This run uses the ASAP7 PDK with modified .lib files. The gates' delay, capacitance and power values were changed, so the results differ from those of the original ASAP7. The other PDK files (.lef, .gds, wire RC) are unchanged.

--- config.mk ---
export PLATFORM = asap7
export DESIGN_NAME = mem_access_unit
export DESIGN_NICKNAME = d
export VERILOG_FILES = /design/src/rtl/mem_access_unit.sv
export SDC_FILE = /design/constraint.sdc
export NUM_CORES = 1
export LEC_CHECK = 0
export BUFFER_PORTS_ARGS = -buffer_cell BUFx3_ASAP7_75t_R
export CAP_MARGIN = 20
export CORE_MARGIN = 0.75
export CORE_UTILIZATION = 50
export CORNER = TC
export CTS_CLUSTER_SIZE = 20
export DETAILED_ROUTE_END_ITERATION = 8
export MAX_ROUTING_LAYER = M5
export PLACE_DENSITY = 0.83
export SLEW_MARGIN = 15
export SYNTH_ARGS = -nofsm -noshare
export SYNTH_HDL_FRONTEND = slang
export SYNTH_SLANG_ARGS = --single-unit
export TC_NLDM_LIB_FILES = /design/modified/asap7sc7p5t_AO_RVT_TT_nldm_211120.lib /design/modified/asap7sc7p5t_INVBUF_RVT_TT_nldm_220122.lib /design/modified/asap7sc7p5t_OA_RVT_TT_nldm_211120.lib /design/modified/asap7sc7p5t_SIMPLE_RVT_TT_nldm_211120.lib /design/modified/asap7sc7p5t_SEQ_RVT_TT_nldm_220123.lib
--- constraint.sdc ---
# times in ps, capacitances in fF
create_clock -name clk -period 910 [get_ports clk]
set_clock_uncertainty 10 [all_clocks]
set_input_delay 91 -clock clk [delete_from_list [all_inputs] [get_ports clk]]
set_output_delay 91 -clock clk [all_outputs]
set_load 2 [all_outputs]
--- src/rtl/mem_access_unit.sv ---
// mem_access_unit: sequential load/store unit between the CPU datapath and a
// 32-bit word-addressed data memory with variable latency.
// Latency: request accepted at cycle 0, mem_req from cycle 1, resp_valid one
//   cycle after the last mem_ack (cycle 1 for errors caught at accept).
// Backpressure: req_ready only in IDLE; mem_* held stable until mem_ack, with
//   an optional per-request TIMEOUT (0 disables it).
// Ports: clk/rst (sync, active-high); req_* CPU request (valid/ready);
//   resp_* one-cycle completion pulse with data/error; mem_* memory request
//   side (big-endian lanes: be[3] / bits [31:24] = byte offset 0).
// Build option: define MISALIGN_SPLIT_EN to allow any alignment, splitting
//   word-crossing accesses into two memory transactions; without it,
//   misaligned halfwords/words complete with resp_err and no memory access.
module mem_access_unit #(
  parameter int ADDR_W  = 32,
  parameter int TIMEOUT = 64
) (
  input  logic              clk,
  input  logic              rst,
  input  logic              req_valid,
  output logic              req_ready,
  input  logic              req_write,
  input  logic [ADDR_W-1:0] req_addr,
  input  logic [1:0]        req_size,
  input  logic              req_zext,
  input  logic [31:0]       req_wdata,
  output logic              resp_valid,
  output logic [31:0]       resp_rdata,
  output logic              resp_err,
  output logic              mem_req,
  output logic              mem_we,
  output logic [ADDR_W-1:0] mem_addr,
  output logic [3:0]        mem_be,
  output logic [31:0]       mem_wdata,
  input  logic              mem_ack,
  input  logic [31:0]       mem_rdata
);

  typedef enum logic [1:0] {IDLE, ACC1, ACC2, RESP} state_t;

  localparam int CNT_W = (TIMEOUT > 1) ? $clog2(TIMEOUT) : 1;
  localparam logic [CNT_W-1:0] CNT_LAST = CNT_W'((TIMEOUT > 0) ? TIMEOUT - 1 : 0);

  state_t            state_q, state_d;
  logic              write_q, write_d;
  logic [ADDR_W-1:0] addr_q, addr_d;
  logic [1:0]        size_q, size_d;
  logic              zext_q, zext_d;
  logic [31:0]       wdata_q, wdata_d;
  logic [31:0]       buf_q, buf_d;
  logic              err_q, err_d;
  logic [CNT_W-1:0]  cnt_q, cnt_d;

  logic              req_legal;
  logic [2:0]        nbytes;
  logic              crosses;
  logic              second;
  logic [ADDR_W-1:0] word_addr;
  logic [3:0][7:0]   st_left;
  logic [3:0][7:0]   rd_lanes;
  logic [3:0][7:0]   lane_wdata;
  logic [3:0][7:0]   buf_upd;
  logic [3:0]        lane_be;
  logic [2:0]        pos;
  logic [1:0]        lane;
  logic [31:0]       ld_val;

  always_comb begin
`ifdef MISALIGN_SPLIT_EN
    req_legal = (req_size != 2'b11);
`else
    case (req_size)
      2'b00:   req_legal = (req_addr[1:0] == 2'b00);
      2'b01:   req_legal = ~req_addr[0];
      2'b10:   req_legal = 1'b1;
      default: req_legal = 1'b0;
    endcase
`endif
  end

  always_comb begin
    case (size_q)
      2'b00:   nbytes = 3'd4;
      2'b01:   nbytes = 3'd2;
      default: nbytes = 3'd1;
    endcase
  end

  // offset + size beyond 4 bytes spills into the next word (max 3 + 4 = 7)
  assign crosses   = ({1'b0, addr_q[1:0]} + nbytes) > 3'd4;
  assign second    = (state_q == ACC2);
  assign word_addr = {addr_q[ADDR_W-1:2], 2'b00};
  assign rd_lanes  = mem_rdata;

  // Store value left-justified so that index 3 holds the lowest-address byte
  always_comb begin
    case (size_q)
      2'b00:   st_left = wdata_q;
      2'b01:   st_left = {wdata_q[15:0], 16'h0000};
      default: st_left = {wdata_q[7:0], 24'h000000};
    endcase
  end

  // Access byte j sits at offset+j: bit 2 selects the word (first/second),
  // bits [1:0] the lane. Only bytes belonging to the current word are mapped.
  always_comb begin
    lane_be    = '0;
    lane_wdata = '0;
    buf_upd    = buf_q;
    pos        = '0;
    lane       = '0;
    for (int j = 0; j < 4; j++) begin
      pos  = {1'b0, addr_q[1:0]} + 3'(j);
      lane = pos[1:0];
      if ((3'(j) < nbytes) && (pos[2] == second)) begin
        lane_be[2'd3 - lane]    = 1'b1;
        lane_wdata[2'd3 - lane] = st_left[2'(3 - j)];
        buf_upd[2'(3 - j)]      = rd_lanes[2'd3 - lane];
      end
    end
  end

  // buf_q holds collected bytes left-justified, lowest address in [31:24]
  always_comb begin
    case (size_q)
      2'b00:   ld_val = buf_q;
      2'b01:   ld_val = {{16{~zext_q & buf_q[31]}}, buf_q[31:16]};
      default: ld_val = {{24{~zext_q & buf_q[31]}}, buf_q[31:24]};
    endcase
  end

  always_comb begin
    state_d    = state_q;
    write_d    = write_q;
    addr_d     = addr_q;
    size_d     = size_q;
    zext_d     = zext_q;
    wdata_d    = wdata_q;
    buf_d      = buf_q;
    err_d      = err_q;
    cnt_d      = cnt_q;
    req_ready  = 1'b0;
    resp_valid = 1'b0;
    resp_rdata = '0;
    resp_err   = 1'b0;
    mem_req    = 1'b0;
    mem_we     = 1'b0;
    mem_addr   = '0;
    mem_be     = '0;
    mem_wdata  = '0;
    case (state_q)
      IDLE: begin
        req_ready = 1'b1;
        if (req_valid) begin
          write_d = req_write;
          addr_d  = req_addr;
          size_d  = req_size;
          zext_d  = req_zext;
          wdata_d = req_wdata;
          buf_d   = '0;
          cnt_d   = '0;
          err_d   = ~req_legal;
          state_d = req_legal ? ACC1 : RESP;
        end
      end
      ACC1, ACC2: begin
        mem_req   = 1'b1;
        mem_we    = write_q;
        mem_addr  = second ? (word_addr + ADDR_W'(4)) : word_addr;
        mem_be    = write_q ? lane_be : 4'hF;
        mem_wdata = lane_wdata;
        // ack is checked before expiry so a same-cycle ack completes normally
        if (mem_ack) begin
          if (!write_q) buf_d = buf_upd;
          cnt_d   = '0;
          state_d = (!second && crosses) ? ACC2 : RESP;
        end else if ((TIMEOUT != 0) && (cnt_q == CNT_LAST)) begin
          err_d   = 1'b1;
          cnt_d   = '0;
          state_d = RESP;
        end else begin
          cnt_d = cnt_q + CNT_W'(1);
        end
      end
      RESP: begin
        resp_valid = 1'b1;
        resp_err   = err_q;
        resp_rdata = (err_q || write_q) ? 32'h0 : ld_val;
        state_d    = IDLE;
      end
      default: state_d = IDLE;
    endcase
  end

  always_ff @(posedge clk) begin
    if (rst) begin
      state_q <= IDLE;
      write_q <= 1'b0;
      addr_q  <= '0;
      size_q  <= '0;
      zext_q  <= 1'b0;
      wdata_q <= '0;
      buf_q   <= '0;
      err_q   <= 1'b0;
      cnt_q   <= '0;
    end else begin
      state_q <= state_d;
      write_q <= write_d;
      addr_q  <= addr_d;
      size_q  <= size_d;
      zext_q  <= zext_d;
      wdata_q <= wdata_d;
      buf_q   <= buf_d;
      err_q   <= err_d;
      cnt_q   <= cnt_d;
    end
  end

endmodule

--- asap7_excerpts/config.mk ---
# Some lines of asap7/config.mk
# The design's config.mk overrides what is set with ?=.
export DONT_USE_CELLS          = *x1p*_ASAP7* *xp*_ASAP7*
export DONT_USE_CELLS          += SDF* ICG*
export IO_PLACER_H             ?= M4
export IO_PLACER_V             ?= M5
export PLACE_DENSITY ?= 0.60
export MIN_ROUTING_LAYER       ?= M2
export MIN_CLK_ROUTING_LAYER   ?= M4
export MAX_ROUTING_LAYER       ?= M7
--- asap7_excerpts/tech.lef ---
# Some lines of asap7/lef/asap7_tech_1x_201209.lef
LAYER M1
  TYPE ROUTING ;
  DIRECTION VERTICAL ;
  PITCH 0.036 ;
  WIDTH 0.018 ;
END M1
LAYER M2
  TYPE ROUTING ;
  DIRECTION HORIZONTAL ;
  WIDTH 0.018 ;
  PITCH 0.045 0.036 ;
END M2
LAYER M3
  TYPE ROUTING ;
  DIRECTION VERTICAL ;
  PITCH 0.036 ;
  WIDTH 0.018 ;
END M3
LAYER M4
  TYPE ROUTING ;
  DIRECTION HORIZONTAL ;
  PITCH 0.048 ;
  WIDTH 0.024 ;
END M4
LAYER M5
  TYPE ROUTING ;
  DIRECTION VERTICAL ;
  PITCH 0.048 ;
  WIDTH 0.024 ;
END M5
LAYER M6
  TYPE ROUTING ;
  DIRECTION HORIZONTAL ;
  PITCH 0.064 ;
  WIDTH 0.032 ;
END M6
LAYER M7
  TYPE ROUTING ;
  DIRECTION VERTICAL ;
  PITCH 0.064 ;
  WIDTH 0.032 ;
  TYPE ROUTING ;
  DIRECTION VERTICAL ;
END M7
# Some lines of asap7/lef/asap7sc7p5t_28_R_1x_220121a.lef
SITE asap7sc7p5t
  CLASS CORE ;
  SIZE 0.054 BY 0.270 ;
END asap7sc7p5t
--- asap7_excerpts/setRC.tcl ---
# Some lines of asap7/setRC.tcl
# Resistance in kohm and capacitance in fF, per um of wire. Final timing uses extracted values instead.
set_layer_rc -layer M2 -resistance 4.62311E-02 -capacitance 1.84542E-01
set_layer_rc -layer M3 -resistance 3.63251E-02 -capacitance 1.53955E-01
set_layer_rc -layer M4 -resistance 2.03083E-02 -capacitance 1.89434E-01
set_layer_rc -layer M5 -resistance 1.93005E-02 -capacitance 1.71593E-01
set_layer_rc -layer M6 -resistance 1.18619E-02 -capacitance 1.76146E-01
set_layer_rc -layer M7 -resistance 1.25311E-02 -capacitance 1.47030E-01
set_wire_rc -signal -resistance 3.23151E-02 -capacitance 1.73323E-01
set_wire_rc -clock -resistance 5.13971E-02 -capacitance 1.44549E-01
--- asap7_excerpts/modified/cells.lib ---
/* modified .lib: these are not the original PDK's values */
/* Excerpt of the modified library that the flow read. It holds, for a selection of cell families,
   the type with the most instances after synthesis (run 1). Some cells of the worst setup path
   after synthesis (run 1) are included. Delay tables are given for some arcs of that path, cut to
   the rows and columns near its slews and loads. The other tables are samples, cut to their first
   index points. All files have the units and conditions of the first. Everything else is left out.
   */
/* /design/modified/asap7sc7p5t_AO_RVT_TT_nldm_211120.lib (modified) */
library (asap7sc7p5t_AO_RVT_TT_nldm_211120) {
  delay_model : table_lookup;
  capacitive_load_unit (1,ff);
  leakage_power_unit : "1pW";
  time_unit : "1ps";
  voltage_unit : "1V";
  nom_voltage : 0.7;
  lu_table_template (delay_template_7x7_x1) {
    variable_1 : input_net_transition;
    variable_2 : total_output_net_capacitance;
  }
  cell (AO21x1_ASAP7_75t_R) {
    area : 0.08748;
    leakage_power () {
      value : 72.7998;
    }
    pin (Y) {
      direction : output;
      function : "(A1 * A2) + (B)";
      timing () {
        related_pin : "A1";
        timing_sense : positive_unate;
        timing_type : combinational;
        cell_rise (delay_template_7x7_x1) {
          index_1 ("5, 10");
          index_2 ("0.72, 1.44");
          values ( \
            "20.5308, 24.5604", \
            "21.895, 25.9227" \
          );
        }
      }
    }
    pin (A1) {
      direction : input;
      capacitance : 0.478181;
    }
    pin (A2) {
      direction : input;
      capacitance : 0.490217;
    }
    pin (B) {
      direction : input;
      capacitance : 0.490834;
    }
  }
}
/* /design/modified/asap7sc7p5t_INVBUF_RVT_TT_nldm_220122.lib (modified) */
library (asap7sc7p5t_INVBUF_RVT_TT_nldm_211120) {
  lu_table_template (delay_template_7x7_x1) {
    variable_1 : input_net_transition;
    variable_2 : total_output_net_capacitance;
  }
  power_lut_template (power_template_7x7_x1) {
    variable_1 : input_transition_time;
    variable_2 : total_output_net_capacitance;
  }
  cell (BUFx2_ASAP7_75t_R) {
    area : 0.0729;
    leakage_power () {
      value : 139.155;
    }
    pin (Y) {
      direction : output;
      function : "A";
      internal_power () {
        related_pin : "A";
        rise_power (power_template_7x7_x1) {
          index_1 ("5, 10, 20");
          index_2 ("1.44, 2.88, 5.76");
          values ( \
            "0.130345, 0.136578, 0.142207", \
            "0.127611, 0.133327, 0.139701", \
            "0.121921, 0.12557, 0.129662" \
          );
        }
      }
    }
    pin (A) {
      direction : input;
      capacitance : 0.432766;
    }
  }
  cell (BUFx3_ASAP7_75t_R) {
    area : 0.08748;
    pin (Y) {
      direction : output;
      function : "A";
      timing () {
        related_pin : "A";
        timing_sense : positive_unate;
        timing_type : combinational;
        cell_fall (delay_template_7x7_x1) {
          index_1 ("20, 40");
          index_2 ("1.44, 2.88, 5.76");
          values ( \
            "18.4989, 20.3586, 23.4972", \
            "23.712, 25.6684, 28.911" \
          );
        }
      }
    }
    pin (A) {
      direction : input;
      capacitance : 0.509968;
    }
  }
  cell (INVx1_ASAP7_75t_R) {
    area : 0.04374;
    leakage_power () {
      value : 48.0893;
    }
    pin (Y) {
      direction : output;
      function : "!A";
      timing () {
        related_pin : "A";
        timing_sense : negative_unate;
        timing_type : combinational;
        cell_rise (delay_template_7x7_x1) {
          index_1 ("5, 10");
          index_2 ("0.72, 1.44, 2.88");
          values ( \
            "5.87108, 8.36506, 13.2392", \
            "7.39446, 9.87351, 14.716" \
          );
        }
      }
    }
    pin (A) {
      direction : input;
      capacitance : 0.551736;
    }
  }
}
/* /design/modified/asap7sc7p5t_OA_RVT_TT_nldm_211120.lib (modified) */
library (asap7sc7p5t_OA_RVT_TT_nldm_211120) {
  lu_table_template (delay_template_7x7_x1) {
    variable_1 : input_net_transition;
    variable_2 : total_output_net_capacitance;
  }
  power_lut_template (power_template_7x7_x1) {
    variable_1 : input_transition_time;
    variable_2 : total_output_net_capacitance;
  }
  cell (OA211x2_ASAP7_75t_R) {
    area : 0.11664;
    leakage_power () {
      value : 133.095;
    }
    pin (Y) {
      direction : output;
      function : "(A1 * B * C) + (A2 * B * C)";
      timing () {
        related_pin : "A1";
        timing_sense : positive_unate;
        timing_type : combinational;
        cell_rise (delay_template_7x7_x1) {
          index_1 ("5, 10, 20");
          index_2 ("1.44, 2.88, 5.76");
          values ( \
            "27.3517, 31.7045, 38.9721", \
            "28.8166, 33.175, 40.4339", \
            "32.0346, 36.3771, 43.6147" \
          );
        }
      }
      internal_power () {
        related_pin : "C";
        when : "(!A1 * A2 * B)";
        rise_power (power_template_7x7_x1) {
          index_1 ("5, 10, 20");
          index_2 ("1.44, 2.88, 5.76");
          values ( \
            "0.136838, 0.141333, 0.147076", \
            "0.135405, 0.140001, 0.146138", \
            "0.134384, 0.138628, 0.144396" \
          );
        }
      }
    }
    pin (A1) {
      direction : input;
      capacitance : 0.409997;
    }
    pin (A2) {
      direction : input;
      capacitance : 0.434203;
    }
    pin (B) {
      direction : input;
      capacitance : 0.330802;
    }
    pin (C) {
      direction : input;
      capacitance : 0.339741;
    }
  }
}
/* /design/modified/asap7sc7p5t_SIMPLE_RVT_TT_nldm_211120.lib (modified) */
library (asap7sc7p5t_SIMPLE_RVT_TT_nldm_211120) {
  lu_table_template (delay_template_7x7_x1) {
    variable_1 : input_net_transition;
    variable_2 : total_output_net_capacitance;
  }
  cell (AND2x2_ASAP7_75t_R) {
    area : 0.08748;
    leakage_power () {
      value : 118.331;
    }
    pin (Y) {
      direction : output;
      function : "(A * B)";
    }
    pin (A) {
      direction : input;
      capacitance : 0.381828;
    }
    pin (B) {
      direction : input;
      capacitance : 0.415794;
    }
  }
  cell (AND3x2_ASAP7_75t_R) {
    area : 0.10206;
    pin (Y) {
      direction : output;
      function : "(A * B * C)";
      timing () {
        related_pin : "C";
        timing_sense : positive_unate;
        timing_type : combinational;
        cell_fall (delay_template_7x7_x1) {
          index_1 ("5, 10, 20");
          index_2 ("1.44, 2.88");
          values ( \
            "19.2988, 22.531", \
            "21.2427, 24.4704", \
            "25.3203, 28.5366" \
          );
        }
      }
    }
    pin (A) {
      direction : input;
      capacitance : 0.466462;
    }
    pin (B) {
      direction : input;
      capacitance : 0.435136;
    }
    pin (C) {
      direction : input;
      capacitance : 0.46145;
    }
  }
  cell (MAJx2_ASAP7_75t_R) {
    area : 0.13122;
    leakage_power () {
      value : 163.212;
    }
    pin (Y) {
      direction : output;
      function : "(A * B) + (A * C) + (B * C)";
      timing () {
        related_pin : "A";
        timing_sense : positive_unate;
        timing_type : combinational;
        cell_rise (delay_template_7x7_x1) {
          index_1 ("5, 10, 20");
          index_2 ("1.44, 2.88, 5.76");
          values ( \
            "26.1678, 30.8112, 38.6953", \
            "27.9491, 32.5832, 40.467", \
            "31.8551, 36.4711, 44.3539" \
          );
        }
      }
    }
    pin (A) {
      direction : input;
      capacitance : 0.484071;
    }
    pin (B) {
      direction : input;
      capacitance : 0.913445;
    }
    pin (C) {
      direction : input;
      capacitance : 0.776798;
    }
  }
  cell (NAND2x1_ASAP7_75t_R) {
    area : 0.08748;
    leakage_power () {
      value : 83.0243;
    }
    pin (Y) {
      direction : output;
      function : "(!A) + (!B)";
      timing () {
        related_pin : "A";
        timing_sense : negative_unate;
        timing_type : combinational;
        cell_rise (delay_template_7x7_x1) {
          index_1 ("5, 10");
          index_2 ("0.72, 1.44, 2.88");
          values ( \
            "10.7922, 13.875, 19.8877", \
            "12.5762, 15.7602, 21.7528" \
          );
        }
      }
    }
    pin (A) {
      direction : input;
      capacitance : 0.792146;
    }
    pin (B) {
      direction : input;
      capacitance : 0.792265;
    }
  }
  cell (NOR2x1_ASAP7_75t_R) {
    area : 0.08748;
    leakage_power () {
      value : 60.7265;
    }
    pin (Y) {
      direction : output;
      function : "(!A * !B)";
      timing () {
        related_pin : "A";
        timing_sense : negative_unate;
        timing_type : combinational;
        cell_rise (delay_template_7x7_x1) {
          index_1 ("5, 10, 20");
          index_2 ("0.72, 1.44, 2.88");
          values ( \
            "12.6298, 16.4477, 23.9691", \
            "14.6759, 18.524, 26.0845", \
            "17.9245, 22.2065, 29.8076" \
          );
        }
      }
    }
    pin (A) {
      direction : input;
      capacitance : 0.991346;
    }
    pin (B) {
      direction : input;
      capacitance : 1.00701;
    }
  }
  cell (OR3x1_ASAP7_75t_R) {
    area : 0.08748;
    leakage_power () {
      value : 52.3568;
    }
    pin (Y) {
      direction : output;
      function : "(A) + (B) + (C)";
      timing () {
        related_pin : "B";
        timing_sense : positive_unate;
        timing_type : combinational;
        cell_fall (delay_template_7x7_x1) {
          index_1 ("20, 40, 80");
          index_2 ("0.72, 1.44, 2.88");
          values ( \
            "43.3525, 48.3745, 56.6826", \
            "49.625, 54.7081, 63.0844", \
            "59.0675, 64.4101, 73.0808" \
          );
        }
      }
    }
    pin (A) {
      direction : input;
      capacitance : 0.467292;
    }
    pin (B) {
      direction : input;
      capacitance : 0.436919;
    }
    pin (C) {
      direction : input;
      capacitance : 0.437145;
    }
  }
  cell (OR3x2_ASAP7_75t_R) {
    area : 0.10206;
    pin (Y) {
      direction : output;
      function : "(A) + (B) + (C)";
      timing () {
        related_pin : "B";
        timing_sense : positive_unate;
        timing_type : combinational;
        cell_fall (delay_template_7x7_x1) {
          index_1 ("10, 20, 40, 80");
          index_2 ("1.44, 2.88, 5.76");
          values ( \
            "49.5888, 55.399, 64.6632", \
            "52.911, 58.7233, 68.0068", \
            "59.7569, 65.5109, 74.781", \
            "71.07, 77.1215, 86.6744" \
          );
        }
      }
    }
    pin (A) {
      direction : input;
      capacitance : 0.467253;
    }
    pin (B) {
      direction : input;
      capacitance : 0.435378;
    }
    pin (C) {
      direction : input;
      capacitance : 0.458571;
    }
  }
  cell (OR4x2_ASAP7_75t_R) {
    area : 0.11664;
    pin (Y) {
      direction : output;
      function : "(A) + (B) + (C) + (D)";
      timing () {
        related_pin : "B";
        timing_sense : positive_unate;
        timing_type : combinational;
        cell_fall (delay_template_7x7_x1) {
          index_1 ("10, 20");
          index_2 ("2.88, 5.76");
          values ( \
            "68.4417, 78.7843", \
            "71.444, 81.8152" \
          );
        }
      }
    }
    pin (A) {
      direction : input;
      capacitance : 0.469459;
    }
    pin (B) {
      direction : input;
      capacitance : 0.435746;
    }
    pin (C) {
      direction : input;
      capacitance : 0.433176;
    }
    pin (D) {
      direction : input;
      capacitance : 0.446933;
    }
  }
  cell (OR5x1_ASAP7_75t_R) {
    area : 0.11664;
    pin (Y) {
      direction : output;
      function : "(A) + (B) + (C) + (D) + (E)";
      timing () {
        related_pin : "E";
        timing_sense : positive_unate;
        timing_type : combinational;
        cell_fall (delay_template_7x7_x1) {
          index_1 ("20, 40");
          index_2 ("0.72, 1.44");
          values ( \
            "67.7807, 74.1173", \
            "72.3036, 78.6593" \
          );
        }
      }
    }
    pin (A) {
      direction : input;
      capacitance : 0.408162;
    }
    pin (B) {
      direction : input;
      capacitance : 0.371037;
    }
    pin (C) {
      direction : input;
      capacitance : 0.369725;
    }
    pin (D) {
      direction : input;
      capacitance : 0.370222;
    }
    pin (E) {
      direction : input;
      capacitance : 0.399696;
    }
  }
  cell (TIELOx1_ASAP7_75t_R) {
    area : 0.04374;
    leakage_power () {
      value : 1.70526;
    }
    pin (L) {
      direction : output;
      function : "0";
    }
  }
  cell (XOR2x2_ASAP7_75t_R) {
    area : 0.16038;
    leakage_power () {
      value : 131.612;
    }
    pin (Y) {
      direction : output;
      function : "(A * !B) + (!A * B)";
      timing () {
        related_pin : "A";
        timing_sense : positive_unate;
        timing_type : combinational;
        when : "!B";
        cell_rise (delay_template_7x7_x1) {
          index_1 ("5, 10, 20");
          index_2 ("1.44, 2.88");
          values ( \
            "23.2933, 27.2437", \
            "24.5131, 28.4608", \
            "26.7749, 30.7042" \
          );
        }
      }
    }
    pin (A) {
      direction : input;
      capacitance : 1.07738;
    }
    pin (B) {
      direction : input;
      capacitance : 1.13728;
    }
  }
}
/* /design/modified/asap7sc7p5t_SEQ_RVT_TT_nldm_220123.lib (modified) */
library (asap7sc7p5t_SEQ_RVT_TT_nldm_220123) {
  lu_table_template (delay_template_7x7) {
    variable_1 : input_net_transition;
    variable_2 : total_output_net_capacitance;
  }
  power_lut_template (passive_power_template_7x1) {
    variable_1 : input_transition_time;
  }
  cell (DFFHQNx1_ASAP7_75t_R) {
    area : 0.2916;
    leakage_power () {
      value : 179.195;
    }
    pin (QN) {
      direction : output;
      function : "IQN";
      timing () {
        related_pin : "CLK";
        timing_sense : non_unate;
        timing_type : rising_edge;
        cell_fall (delay_template_7x7) {
          index_1 ("5, 10, 20");
          index_2 ("1.44, 2.88");
          values ( \
            "39.997, 46.5665", \
            "41.3695, 47.9396", \
            "43.9551, 50.5239" \
          );
        }
      }
    }
    pin (CLK) {
      direction : input;
      capacitance : 0.541199;
      internal_power () {
        when : "(!D * !QN)";
        fall_power (passive_power_template_7x1) {
          index_1 ("5, 10");
          values ( \
            "0.418901, 0.416396" \
          );
        }
      }
    }
    pin (D) {
      direction : input;
      capacitance : 0.637057;
    }
    ff (IQN,IQNN) {
      clocked_on : "CLK";
      next_state : "!D";
    }
  }
}
(results with the modified .lib)
# After elaboration in Yosys (flattened, before gate mapping)
# Cells that the tools add are included.
# word_totals
in_bits	104
elab_cells	145
output_inout_bits	105
reg_bits	93
# op_classes
reduce_logical	24
n_lt_le_gt_ge	13
n_mux	59
bitwise_logic	10
n_addsub	10
n_eq_ne	18
# ops
cell	count
$mux W32	8
$pmux W32 S2	2
$mux W8	6
$add A32 B3 Y32 const B	1
$and A32 B32 Y32	1
$bmux W8 S2	2
$bwmux W32	1
$demux W8 S2	2
$mux W16	2
$pmux W16 S2	1
$mux W4	6
$mux W6	3
$ne A2 B2 Y1 const B	7
$mux W1	13
$lt A2 B3 Y1 const B	4
$or A4 B4 Y4	3
$pmux W6 S2	1
$reduce_and A5 Y1	2
$logic_and A1 B1 Y1	9
$demux W1 S2	4
$ge A2 B1 Y1 const B	4
$logic_not A2 Y1	4
$mux W2	4
$sub A2 B2 Y2 const A	4
25 further kinds	40

# Depth between registers and ports, before layout
# Gate-level depths: netlist (run 1).
# depth
word_depth	14
mapped_depth	8
depth_no_buf	7

# Worst setup path before layout (run 1)
# OpenSTA, ideal clock, no wires.
# synth_timing
kind	register to output
from	register addr_q[3]
to	output port mem_addr[22]
n_path_buf	1
path_slack_ps	467.6
path_stages_with_launch	7
t_arrival_ps	341.4
required_ps	809.0
cell_sequence	DFFHQNx1 -> OR3x2 -> OR5x1 -> BUFx3 -> OR4x2 -> OR3x1 -> AND3x2
# synth_between
elab_chain_len	3
# synth_rtl
element	line_no	text
start: declaration	45	logic [ADDR_W-1:0] addr_q, addr_d;
start signal: assignment	208	addr_q <= addr_d;
$add A32 B3 Y32	168	mem_addr = second ? (word_addr + ADDR_W'(4)) : word_addr;
$mux W32	168	
$mux W32	150	case (state_q)
end: declaration	31	output logic [ADDR_W-1:0] mem_addr,
# No other way between the ends.

# Worst setup path after layout (run 1)
# layout_timing
from	register addr_q[1]
to	output port mem_wdata[6]
# layout_between
elab_chain_len	11
elab_cells_between_ends	23
cone_classes	add/sub (4); order compare (4); eq/ne (2); mux (8); bitwise (1); reduce/logical (4)
# layout_rtl
element	line_no	text
$add A2 B2 Y3	112	pos = {1'b0, addr_q[1:0]} + 3'(j);
$sub A2 B2 Y2	116	lane_wdata[2'd3 - lane] = st_left[2'(3 - j)];
$lt A2 B3 Y1 (implied by the code) / $ge A2 B1 Y1 (equally long branches)	116	
$logic_and A1 B1 Y1 (implied by the code)	116	
$mux W8 (implied by the code)	116	
$demux W8 S2	116	
$and A32 B32 Y32 (no line)	--	
$mux W32	114	if ((3'(j) < nbytes) && (pos[2] == second)) begin
$bwmux W32	116	
$mux W32 (*)	114	
$mux W32 (*)	150	
end: declaration	33	output logic [31:0] mem_wdata,
# Mark *: on every way between the ends. The rest lies on a longest branch, timed or not.

# The excerpt's cells in the synthesized netlist (run 1)
# synth_cells_by_type
lib_cell	count	total_area_um2
BUFx2	146	10.643
DFFHQNx1	76	22.162
OA211x2	72	8.398
NAND2x1	65	5.686
OR3x1	51	4.461
AO21x1	41	3.587
INVx1	40	1.750
AND2x2	32	2.799
NOR2x1	32	2.799
XOR2x2	12	1.925
OR4x2	3	0.350
OR5x1	2	0.233
AND3x2	2	0.204
MAJx2	1	0.131
OR3x2	1	0.102
BUFx3	1	0.087
TIELOx1	1	0.044
types not in the excerpt (17)	172	20.660
all cells	750	86.022

# Cell delays on the worst setup path before layout (run 1)
# OpenSTA, ideal clock, no wires.
# synth_path_start
kind	register to output
launch_clk_at_ps	0.0
# synth_arcs
lib_cell	pins	edges	input_slew_ps	output_load_fF	arc_delay_ps
DFFHQNx1	CLK -> QN	rise -> fall	0.0	2.88	45.2
OR3x2	B -> Y	fall -> fall	27.6	2.36	59.2
OR5x1	E -> Y	fall -> fall	24.9	0.95	70.9
BUFx3	A -> Y	fall -> fall	25.1	5.16	24.2
OR4x2	B -> Y	fall -> fall	13.8	3.40	71.4
OR3x1	B -> Y	fall -> fall	34.3	0.45	46.0
AND3x2	C -> Y	fall -> fall	14.9	2.00	24.5
# synth_path_end
t_arrival_ps	341.4
required_ps	809.0
path_slack_ps	467.6

(results with the modified .lib)
==> results of run 1 <==
[cells in the final DEF, fill, tap and decap left out]
cell      synthesis  layout
BUFx12f           0       1
INVx4             0       2
INVx5             0       2
INVx1            40      42
AOI211x1          3       3
OR3x2             1       1
OR3x1            51      51
MAJx2             1       1
AND2x2           32      32
OR2x2            10      10
XOR2x2           12      12
OAI21x1          15      15
XNOR2x2           3       3
AND3x1           12      12
AOI21x1          19      19
OR5x2             1       1
NAND2x1          65      65
AO22x1            1       1
BUFx3             1     175
OR4x1            48      48
AO21x1           41      41
NAND3x1          17      17
AND4x1            3       3
BUFx6f            1       1
OA211x2          72      72
NOR2x1           32      32
AO32x1            1       1
DFFHQNx1         76      76
OR5x1             2       2
OAI22x1          24      24
BUFx4             0       9
AND5x1            2       2
AND3x2            2       2
OA21x2            4       4
OA22x2            8       8
OR4x2             3       3
TIELOx1           1      18
[power breakdown]
part | internal, mW | switching, mW | total [mW]
registers | 0.0860 | 0.0196 | 0.106
logic | 0.0520 | 0.0641 | 0.116
clock network | 0.0162 | 0.0394 | 0.0556
total | 0.154 | 0.123 | 0.277
[cell families after synthesis]
kind of cell               Yosys count  synth area share, %
other                                1               0.0508
buffers and inverters              188                 14.7
xor gates and xnor gates            15                 2.80
and+or+nand+nor                    281                 31.2
DFF                                 76                 25.8
adders and majority gates            1                0.153
AOI/OAI and AO/OA                  188                 25.3
[path summary, 6_finish.rpt]
check | start | to | slack (ps) | cells past startpoint
max | addr_q[1] | mem_wdata[6] | 303 | 5
min | err_q | err_q | 43 | 1
max reg2reg | addr_q[1] | buf_q[15] | 448 | 5
min reg2reg | err_q | err_q | 43 | 1
[cell type report]
cell class                 count  area, um^2  share of cell area [%]
tap                           96        2.80                    2.92
sequential                    76        22.2                    23.1
clock inverter                 6       0.467                   0.487
tie                           18       0.787                   0.822
clock buffer                   9       0.919                   0.959
multi-input combinational    485        51.2                    53.4
inverter                      40        1.75                    1.83
timing repair buffer         177        15.7                    16.4
[critical path: cells and delay by family (launching register included)]
family / cells / cell delay [ps]
AOI/OAI and AO/OA: 1 / 44
buffers and inverters: 2 / 125
DFF: 1 / 135
and+or+nand+nor: 2 / 132
[flip-flops by register name, indices dropped and copies added (netlist names)]
register,cells
addr_q,32
wdata_q,16
buf_q,16
err_q,1
state_q,2
cnt_q,6
write_q,1
size_q,2
[layer usage]
layer	up-vias	share of wire, %	track usage, %
M7	-	0	-
M6	0	0	-
M5	0	4.6	3.82
M4	93	13	4.04
M3	448	45	20.3
M2	3517	38	25.1
M1	2664	-	-
==> results.md, run 1 <==
- Synth area leader: DFFHQNx1
- Die height: 14.6 um
- Post-synth cell types: 34
- Max Cap Violations: 0
- Worst Slack Setup Final: 303 ps
- Initial Util: 50.8%
- Prevailing post-synth register cell: DFFHQNx1
- Root buffer cell: BUFx4
- Critical path peak fanout: 48
- Crit-path max cell delay: 135 ps
- Post-CTS Setup Repair Bufs: 0
- Final Max Tran Viols: 0
- IR drop worst, VDD: 0.968 mV
- PD cells: 2900 mW/mm^2
- Rows: 48
- CP endpoint kind: output port
- Post-synthesis async set-or-reset flop share: 0%
- Drt initial violations: 183
- FILL cells: 977
- Slowest stage cell, crit path: DFFHQNx1
- Max transition margin: 17.3%
- GRT Overall Usage: 14.1%
- Sequential area share after synthesis: 25.8%
- Core area: 169 um^2
- Detailed Routing Iterations Pass 1: 4
- Detail-routed net length per standard cell: 2.13 um
- Post-CTS Hold Fix Bufs: 0
- Top-Level Pins: 209
- Seq cells post-synth: 76
- Final Util: 56.6%
- Via count of the first global-routing pass: 6,278
- Global-route wire length before repair: 3010 um
- Place WS: 371 ps
- CTS resizes: 0
- Commonest cells in the netlist: 146 x BUFx2, 76 x DFFHQNx1, 72 x OA211x2, 65 x NAND2x1, 51 x OR3x1
- Max frequency: 1650 MHz
- Number of H-tree levels: 3
- M4 wire len: 245 um
- Pwr Total: 0.277 mW
- Port bufs: 173
- P&R area growth vs syn: 11.4%
- Worst Path Arrival: 506 ps
- CTS sink cnt: 76
- Min Tclk post-route: 607 ps
- Most common cell in the netlist: BUFx2
- M2 WL: 726 um
- Path category of the worst min-delay check: flip-flop to flip-flop
- Dpl hpwl: 1370 um
- Worst-skew pair later-pin latency: 53 ps
- RSZ-0062 raised after global routing: false
- Critical Path, Cell by Cell: INVx1 -> OR4x1 -> OA22x2 -> NOR2x1 -> BUFx3
- Gpl congestion: 0.619
- Cells after Synth: 750
- Final Instance Count excl. Fillers: 907
- Mapped Area: 86.0 um^2
- Maximum clock insertion buffer count: 2
- # DRC: 0
- Hold slack: 43.2 ps
- Gr ovfl total: 0
- Synth area leaders: DFFHQNx1 26%, BUFx2 12%, OA211x2 9.8%
- Fin nets: 911
- DP Area: 94.0 um^2
- Tightest Pin Transition: 265 ps
- Post-placement cell count: 890
- Fin Setup TNS: 0 ps
- Share of layout cells above drive strength 1: 41.8%
- Number of diodes: 0
- Startpoint Class: flip-flop
- Die Area: 214 um^2
- Number of routed nets with antenna violations: 0
- CTS tree: built
- Setup CP Type: flip-flop to output port
- Yosys warning total: 1
- Via/cell ratio: 7.41
- TritonCTS buffer count: 9
- Worst-path clk slew: 24 ps
- Drt total wl: 1930 um
- DR WL M3: 872 um
- Post-synth top area share: 25.8%
- Design Area, Final: 95.8 um^2
- # setup viols final: 0
- Status: completed
- Critical Path RT: 809 ps
- Total number of vias: 6,722
- Period utilization: 66.7%
- Die W: 14.6 um
- Pin count of the biggest net entering global routing: 92
- LEAKAGE: 72.7 nW
- Syn_area_per_cell: 0.115 um^2
- Final hold vios: 0
Note: power is estimated with default switching activity, not from simulation.
==> inputs of run 2 (changes only) <==
clock period = 610 ps   (was 910 ps; I/O delays follow)
(results with the modified .lib)
==> results.md, run 2 (synthesized netlist as in run 1, its figures left out) <==
- Number of diodes: 0 (unchanged)
- Total number of vias: 6,682 (was 6,722)
- CTS resizes: 0 (unchanged)
- Worst-skew pair later-pin latency: 53 ps (about the same)
- Worst-path clk slew: 23 ps (was 24 ps)
- Share of layout cells above drive strength 1: 42.1% (was 41.8%)
- Max FFs per register: 32 (unchanged)
- Top-Level Pins: 209 (unchanged)
- Worst hold start: req_addr[18] (was err_q)
- Number of routed nets with antenna violations: 0 (unchanged)
- Final Instance Count excl. Fillers: 908 (was 907)
- Pin count of the biggest net entering global routing: 56 (was 92)
- Drt initial violations: 169 (was 183)
- Max frequency: 1770 MHz
- Final hold vios: 0 (unchanged)
- CP endpoint kind: output port (unchanged)
- Clock power share: 20.0% (was 20.1%)
- Crit-path max cell delay: 117 ps (was 135 ps)
- Detailed Routing Iterations Pass 1: 4 (unchanged)
- Max Cap Violations: 0 (unchanged)
- Place WS: 106 ps (was 371 ps)
- PD cells: 4300 mW/mm^2 (was 2900 mW/mm^2)
- Combinational Power Share: 42.6% (was 41.9%)
- Most flops, register: addr_q (unchanged)
- CTS sink cnt: 76 (unchanged)
- Post-CTS Setup Repair Bufs: 0 (unchanged)
- Die Area: 214 um^2 (unchanged)
- Critical Path RT: 539 ps (was 809 ps)
- Internal power: 0.229 mW (was 0.154 mW)
- Worst Slack Setup Final: 43.5 ps (was 303 ps)
- Core area: 169 um^2 (unchanged)
- Port bufs: 173 (unchanged)
- Min Tclk post-route: 566 ps
- Busiest grt layer: M2 (unchanged)
- R2R setup slack: 227 ps (was 448 ps)
- RSZ-0062 raised after global routing: false (unchanged)
- Path category of the worst min-delay check: primary input to flip-flop (was flip-flop to flip-flop)
- TritonCTS buffer count: 9 (unchanged)
- Drt total wl: 1880 um (was 1930 um)
- Critical Path, Cell by Cell: OR3x2 -> OR5x1 -> OR4x2 -> OR3x1 -> AOI21x1 -> BUFx3 (was INVx1 -> OR4x1 -> OA22x2 -> NOR2x1 -> BUFx3)
- IR drop worst, VDD: 1.22 mV (was 0.968 mV)
- Critical path peak fanout: 14 (was 48)
- # setup viols final: 0 (unchanged)
- Period utilization: 92.9%
- Number of H-tree levels: 3 (unchanged)
- Root buffer cell: BUFx4 (unchanged)
- Reg-to-reg critical path endpoint: cnt_q[2] (was buf_q[15])
- LEAKAGE: 72.8 nW (was 72.7 nW)
- P_sw: 0.182 mW (was 0.123 mW)
- Most common cell after layout, fill and taps aside: BUFx3 (unchanged)
- Global-route wire length before repair: 2940 um (was 3010 um)
- GRT Overall Usage: 13.9% (was 14.1%)
- Fin Setup TNS: 0 ps (unchanged)
- Maximum clock insertion buffer count: 2 (unchanged)
- Initial Util: 50.8% (unchanged)
- Sw frac: 44.3% (was 44.4%)
- Top flop regs: addr_q: 32 flops, buf_q: 16 flops, wdata_q: 16 flops (unchanged)
- Rows: 48 (unchanged)
- GRT M3 Usage: 19.8% (was 20.3%)
- Setup CP Type: flip-flop to output port (unchanged)
- Via count of the first global-routing pass: 6,187 (was 6,278)
- Gpl congestion: 0.604 (was 0.619)
- Crit path capture: mem_addr[29] (was mem_wdata[6])
- Via/cell ratio: 7.36 (was 7.41)
- Final Max Tran Viols: 0 (unchanged)
- Most frequent cells in the layout: 176 x BUFx3, 76 x DFFHQNx1, 72 x OA211x2, 65 x NAND2x1, 51 x OR3x1 (was 175 x BUFx3, 76 x DFFHQNx1, 72 x OA211x2, 65 x NAND2x1, 51 x OR3x1)
- CTS tree: built (unchanged)
- Die height: 14.6 um (unchanged)
- Fin nets: 912 (was 911)
- Grt M4 use: 4.02% (was 4.04%)
- Post-CTS Hold Fix Bufs: 0 (unchanged)
- Reg-to-Reg Start: state_q[1] (was addr_q[1])
- P&R area growth vs syn: 11.3% (was 11.4%)
- Worst Path Arrival: 496 ps (was 506 ps)
- Detail-routed net length per standard cell: 2.07 um (was 2.13 um)
- Dpl hpwl: 1370 um (about the same)
- Flop pwr share: 37.5% (was 38.1%)
- Critical Path Start: addr_q[3] (was addr_q[1])
- Status: completed (unchanged)
- Tightest Pin Transition: 251 ps (was 265 ps)
- Die W: 14.6 um (unchanged)
- Grt M2 use: 25.1% (about the same)
- R2R depth: 7 (was 5)
- Slowest stage cell, crit path: OR4x2 (was DFFHQNx1)
- Startpoint Class: flip-flop (unchanged)
- Gr ovfl total: 0 (unchanged)
- Post-placement cell count: 893 (was 890)
- # DRC: 0 (unchanged)
- Final Util: 56.5% (was 56.6%)
- Max transition margin: 21.6% (was 17.3%)
[run 2: cell types whose count changed in the layout (fill, tap and decap cells not counted), sizes merged]
cell	change
BUF	+1
[run 2: worst max-delay path: cells and delay by family, from the launching register on]
kind,cells,cell delay (ps)
and+or+nand+nor,4,347
DFF,1,52
buffers and inverters,1,21
AOI/OAI and AO/OA,1,17
[run 2: final cells by class]
| cell class | instances | area [um^2] |
|---|---|---|
| fillers | 939 | 73.6 |
| multi-input cells | 485 | 51.2 |
| flip-flops and latches | 76 | 22.2 |
| repair buffers | 178 | 15.7 |
| well taps | 96 | 2.80 |
| inverters | 40 | 1.75 |
| clock buffers | 9 | 0.919 |
| tie cells | 18 | 0.787 |
| clock inverters | 6 | 0.467 |
[run 2: worst min path at each step]
stage | cells past startpoint | slack, ps | endpoint
finish | 2 | 28 | addr_q[18]
global route | 2 | 25 | addr_q[18]
CTS | 2 | 27 | addr_q[16]
detailed placement | 1 | 44 | err_q
global placement | 1 | 42 | err_q
floorplan | 1 | 40 | err_q
[run 2: per-stage QoR]
stage                     area, um^2  hold WS, ps  total power [mW]
after floorplan                 86.8         40.4             0.310
after global placement          94.4         42.5             0.331
after CTS                       95.8         26.8             0.412
after global routing            95.8         24.8             0.428
final                           95.8         27.8             0.411
after detailed placement        94.4         43.8             0.333
[run 2: power by group through the flow]
stage / clock, mW / combinational, mW / sequential, mW
floorplan: 0 / 0.165 / 0.145
global route: 0.0868 / 0.185 / 0.156
global placement: 0 / 0.173 / 0.158
detailed placement: 0 / 0.174 / 0.158
CTS: 0.0825 / 0.175 / 0.154
finish: 0.0821 / 0.175 / 0.154
[run 2: layer usage]
metal	part of all wire, %	routed length, um
M7	0	0
M6	0	0
M5	4.1	78
M4	12	231
M3	45	841
M2	39	732
==> inputs of run 3 (changes only) <==
clock period = 580 ps   (was 610 ps; I/O delays follow)
(results with the modified .lib)
==> results.md, run 3 (synthesized netlist as in run 1, its figures left out) <==
- Internal power: 0.243 mW (was 0.229 mW)
- Final Max Tran Viols: 0 (unchanged)
- Drt total wl: 1880 um (about the same)
- CTS tree: built (unchanged)
- PD cells: 4520 mW/mm^2 (was 4300 mW/mm^2)
- Number of H-tree levels: 3 (unchanged)
- Critical Path, Cell by Cell: OR3x2 -> OR5x1 -> OR4x2 -> BUFx6f -> BUFx3 -> XOR2x2 -> AND2x2 -> BUFx3 (was OR3x2 -> OR5x1 -> OR4x2 -> OR3x1 -> AOI21x1 -> BUFx3)
- Max FFs per register: 32 (unchanged)
- Max frequency: 1870 MHz
- Tightest Pin Transition: 240 ps (was 251 ps)
- Reg-to-Reg Start: addr_q[0] (was state_q[1])
- Gpl congestion: 0.610 (was 0.604)
- Period utilization: 92.2%
- Via count of the first global-routing pass: 6,134 (was 6,187)
- Startpoint Class: flip-flop (unchanged)
- Top-Level Pins: 209 (unchanged)
- Worst-skew pair later-pin latency: 53 ps (about the same)
- Max Cap Violations: 0 (unchanged)
- Initial Util: 50.8% (unchanged)
- Worst Path Arrival: 467 ps (was 496 ps)
- Die Area: 214 um^2 (unchanged)
- Crit-path max cell delay: 108 ps (was 117 ps)
- Sw frac: 44.4% (was 44.3%)
- Crit-path most repeated cell: BUFx3
- FILL cells: 943 (was 939)
- CTS resizes: 0 (unchanged)
- Worst Slack Setup Final: 45.2 ps (was 43.5 ps)
- # setup viols final: 0 (unchanged)
- Max transition margin: 24.9% (was 21.6%)
- Pin count of the biggest net entering global routing: 92 (was 56)
- IR drop worst, VDD: 1.40 mV (was 1.22 mV)
- Most frequent cells in the layout: 182 x BUFx3, 76 x DFFHQNx1, 72 x OA211x2, 65 x NAND2x1, 51 x OR3x1 (was 176 x BUFx3, 76 x DFFHQNx1, 72 x OA211x2, 65 x NAND2x1, 51 x OR3x1)
- Critical path peak fanout: 14 (unchanged)
- Crit path max-delay family: simple AND/OR/NAND/NOR gates (unchanged)
- Post-CTS Hold Fix Bufs: 0 (unchanged)
- Status: completed (unchanged)
- Post-CTS Setup Repair Bufs: 0 (unchanged)
- Detail-routed net length per standard cell: 2.05 um (was 2.07 um)
- Rows: 48 (unchanged)
- Hold path depth: 2 (unchanged)
- Min Tclk post-route: 535 ps
- CP endpoint kind: output port (unchanged)
- Total number of vias: 6,802 (was 6,682)
- Detailed Routing Iterations Pass 1: 4 (unchanged)
- Worst path bufs/invs: 3 (was 1)
- Path category of the worst min-delay check: primary input to flip-flop (unchanged)
- P_sw: 0.194 mW (was 0.182 mW)
- Root buffer cell: BUFx4 (unchanged)
- Critical Path Start: addr_q[3] (unchanged)
- Hold EP: wdata_q[4] (was addr_q[18])
- R2R depth: 5 (was 7)
- Most flops, register: addr_q (unchanged)
- # DRC: 0 (unchanged)
- GRT Overall Usage: 13.7% (was 13.9%)
- TritonCTS buffer count: 9 (unchanged)
- Final hold vios: 0 (unchanged)
- Slowest stage cell, crit path: OR5x1 (was OR4x2)
- Critical Path RT: 512 ps (was 539 ps)
- Clock power share: 20.8% (was 20.0%)
- Maximum clock insertion buffer count: 2 (unchanged)
- LEAKAGE: 74.9 nW (was 72.8 nW)
- DR WL M3: 846 um (was 841 um)
- Top flop regs: addr_q: 32 flops, buf_q: 16 flops, wdata_q: 16 flops (unchanged)
- P&R area growth vs syn: 12.5% (was 11.3%)
- Core area: 169 um^2 (unchanged)
- Global-route wire length before repair: 2930 um (was 2940 um)
- Number of diodes: 0 (unchanged)
- Combinational Power Share: 42.1% (was 42.6%)
- Number of routed nets with antenna violations: 0 (unchanged)
- Gr ovfl total: 0 (unchanged)
- Place WS: 76.5 ps (was 106 ps)
- Fin Setup TNS: 0 ps (unchanged)
- RSZ-0062 raised after global routing: false (unchanged)
- Die height: 14.6 um (unchanged)
- Worst hold start: req_wdata[4] (was req_addr[18])
- Most common cell after layout, fill and taps aside: BUFx3 (unchanged)
- Worst-path clk slew: 24 ps (was 23 ps)
- Dpl hpwl: 1340 um (was 1370 um)
- CTS sink cnt: 76 (unchanged)
- Port bufs: 173 (unchanged)
- M2 WL: 714 um (was 732 um)
- Die W: 14.6 um (unchanged)
- Share of layout cells above drive strength 1: 42.7% (was 42.1%)
- R2R setup slack: 232 ps (was 227 ps)
- Via/cell ratio: 7.43 (was 7.36)
- Drt initial violations: 230 (was 169)
- Fin nets: 919 (was 912)
- Reg-to-reg critical path endpoint: buf_q[2] (was cnt_q[2])
- M4 wire len: 245 um (was 231 um)
- Pwr Total: 0.438 mW (was 0.411 mW)
- Flop pwr share: 37.1% (was 37.5%)
- Setup CP Type: flip-flop to output port (unchanged)
==> run 3: cell types whose count changed in the layout (fill, tap and decap cells not counted), sizes merged <==
cell,previous run,this run
BUF,187,194
INV,46,47
==> run 3: final cells by class <==
cell class | count | area [um^2] | share of cell area [%]
clock buffer | 9 | 0.919 | 0.949
clock inverter | 7 | 0.612 | 0.633
inverter | 40 | 1.75 | 1.81
multi-input combinational | 485 | 51.2 | 52.9
sequential | 76 | 22.2 | 22.9
tap | 96 | 2.80 | 2.89
tie | 18 | 0.787 | 0.813
timing repair buffer | 185 | 16.6 | 17.1
==> run 3: worst max path at each step <==
stage | end | cells past startpoint | slack (ps)
after global routing | mem_addr[29] | 7 | 30
after detailed placement | mem_addr[29] | 6 | 76
final | mem_addr[19] | 8 | 45
after CTS | mem_addr[29] | 6 | 16
after floorplan | mem_addr[22] | 6 | 171
after global placement | mem_addr[29] | 6 | 83
==> run 3: metrics by stage <==
stage	area, um^2	hold WS [ps]	cells	util [%]
final	96.8	24.9	916	57.2
after global routing	96.8	21.1	916	57.2
after CTS	95.9	23.7	910	56.6
after detailed placement	94.3	42.7	894	55.7
after global placement	94.3	42.3	894	55.7
after floorplan	86.8	40.4	767	-
==> run 3: worst register-to-register path, stage by stage (launching register included) <==
cell and delay (ps):
DFFHQNx1 86, INVx1 67, OA211x2 68, AO21x1 30, OR4x1 58, NAND3x1 20
==> run 3: power by group through the flow <==
| stage | Clock [mW] | Combinational [mW] | Sequential, mW |
|---|---|---|---|
| 3_3_place_gp | 0 | 0.182 | 0.167 |
| 3_5_place_dp | 0 | 0.183 | 0.167 |
| 2_1_floorplan | 0 | 0.174 | 0.152 |
| 4_1_cts | 0.0920 | 0.184 | 0.162 |
| 5_1_grt | 0.0968 | 0.194 | 0.164 |
| 6_report | 0.0912 | 0.184 | 0.163 |
==> run 3: per-layer routing <==
| metal | share of wire (%) | GRT usage, % | up-vias |
|---|---|---|---|
| M7 | 0 | - | - |
| M6 | 0 | - | 0 |
| M5 | 3.8 | 3.02 | 0 |
| M4 | 13 | 4.50 | 93 |
| M3 | 45 | 19.5 | 456 |
| M2 | 38 | 24.8 | 3572 |
| M1 | - | - | 2681 |
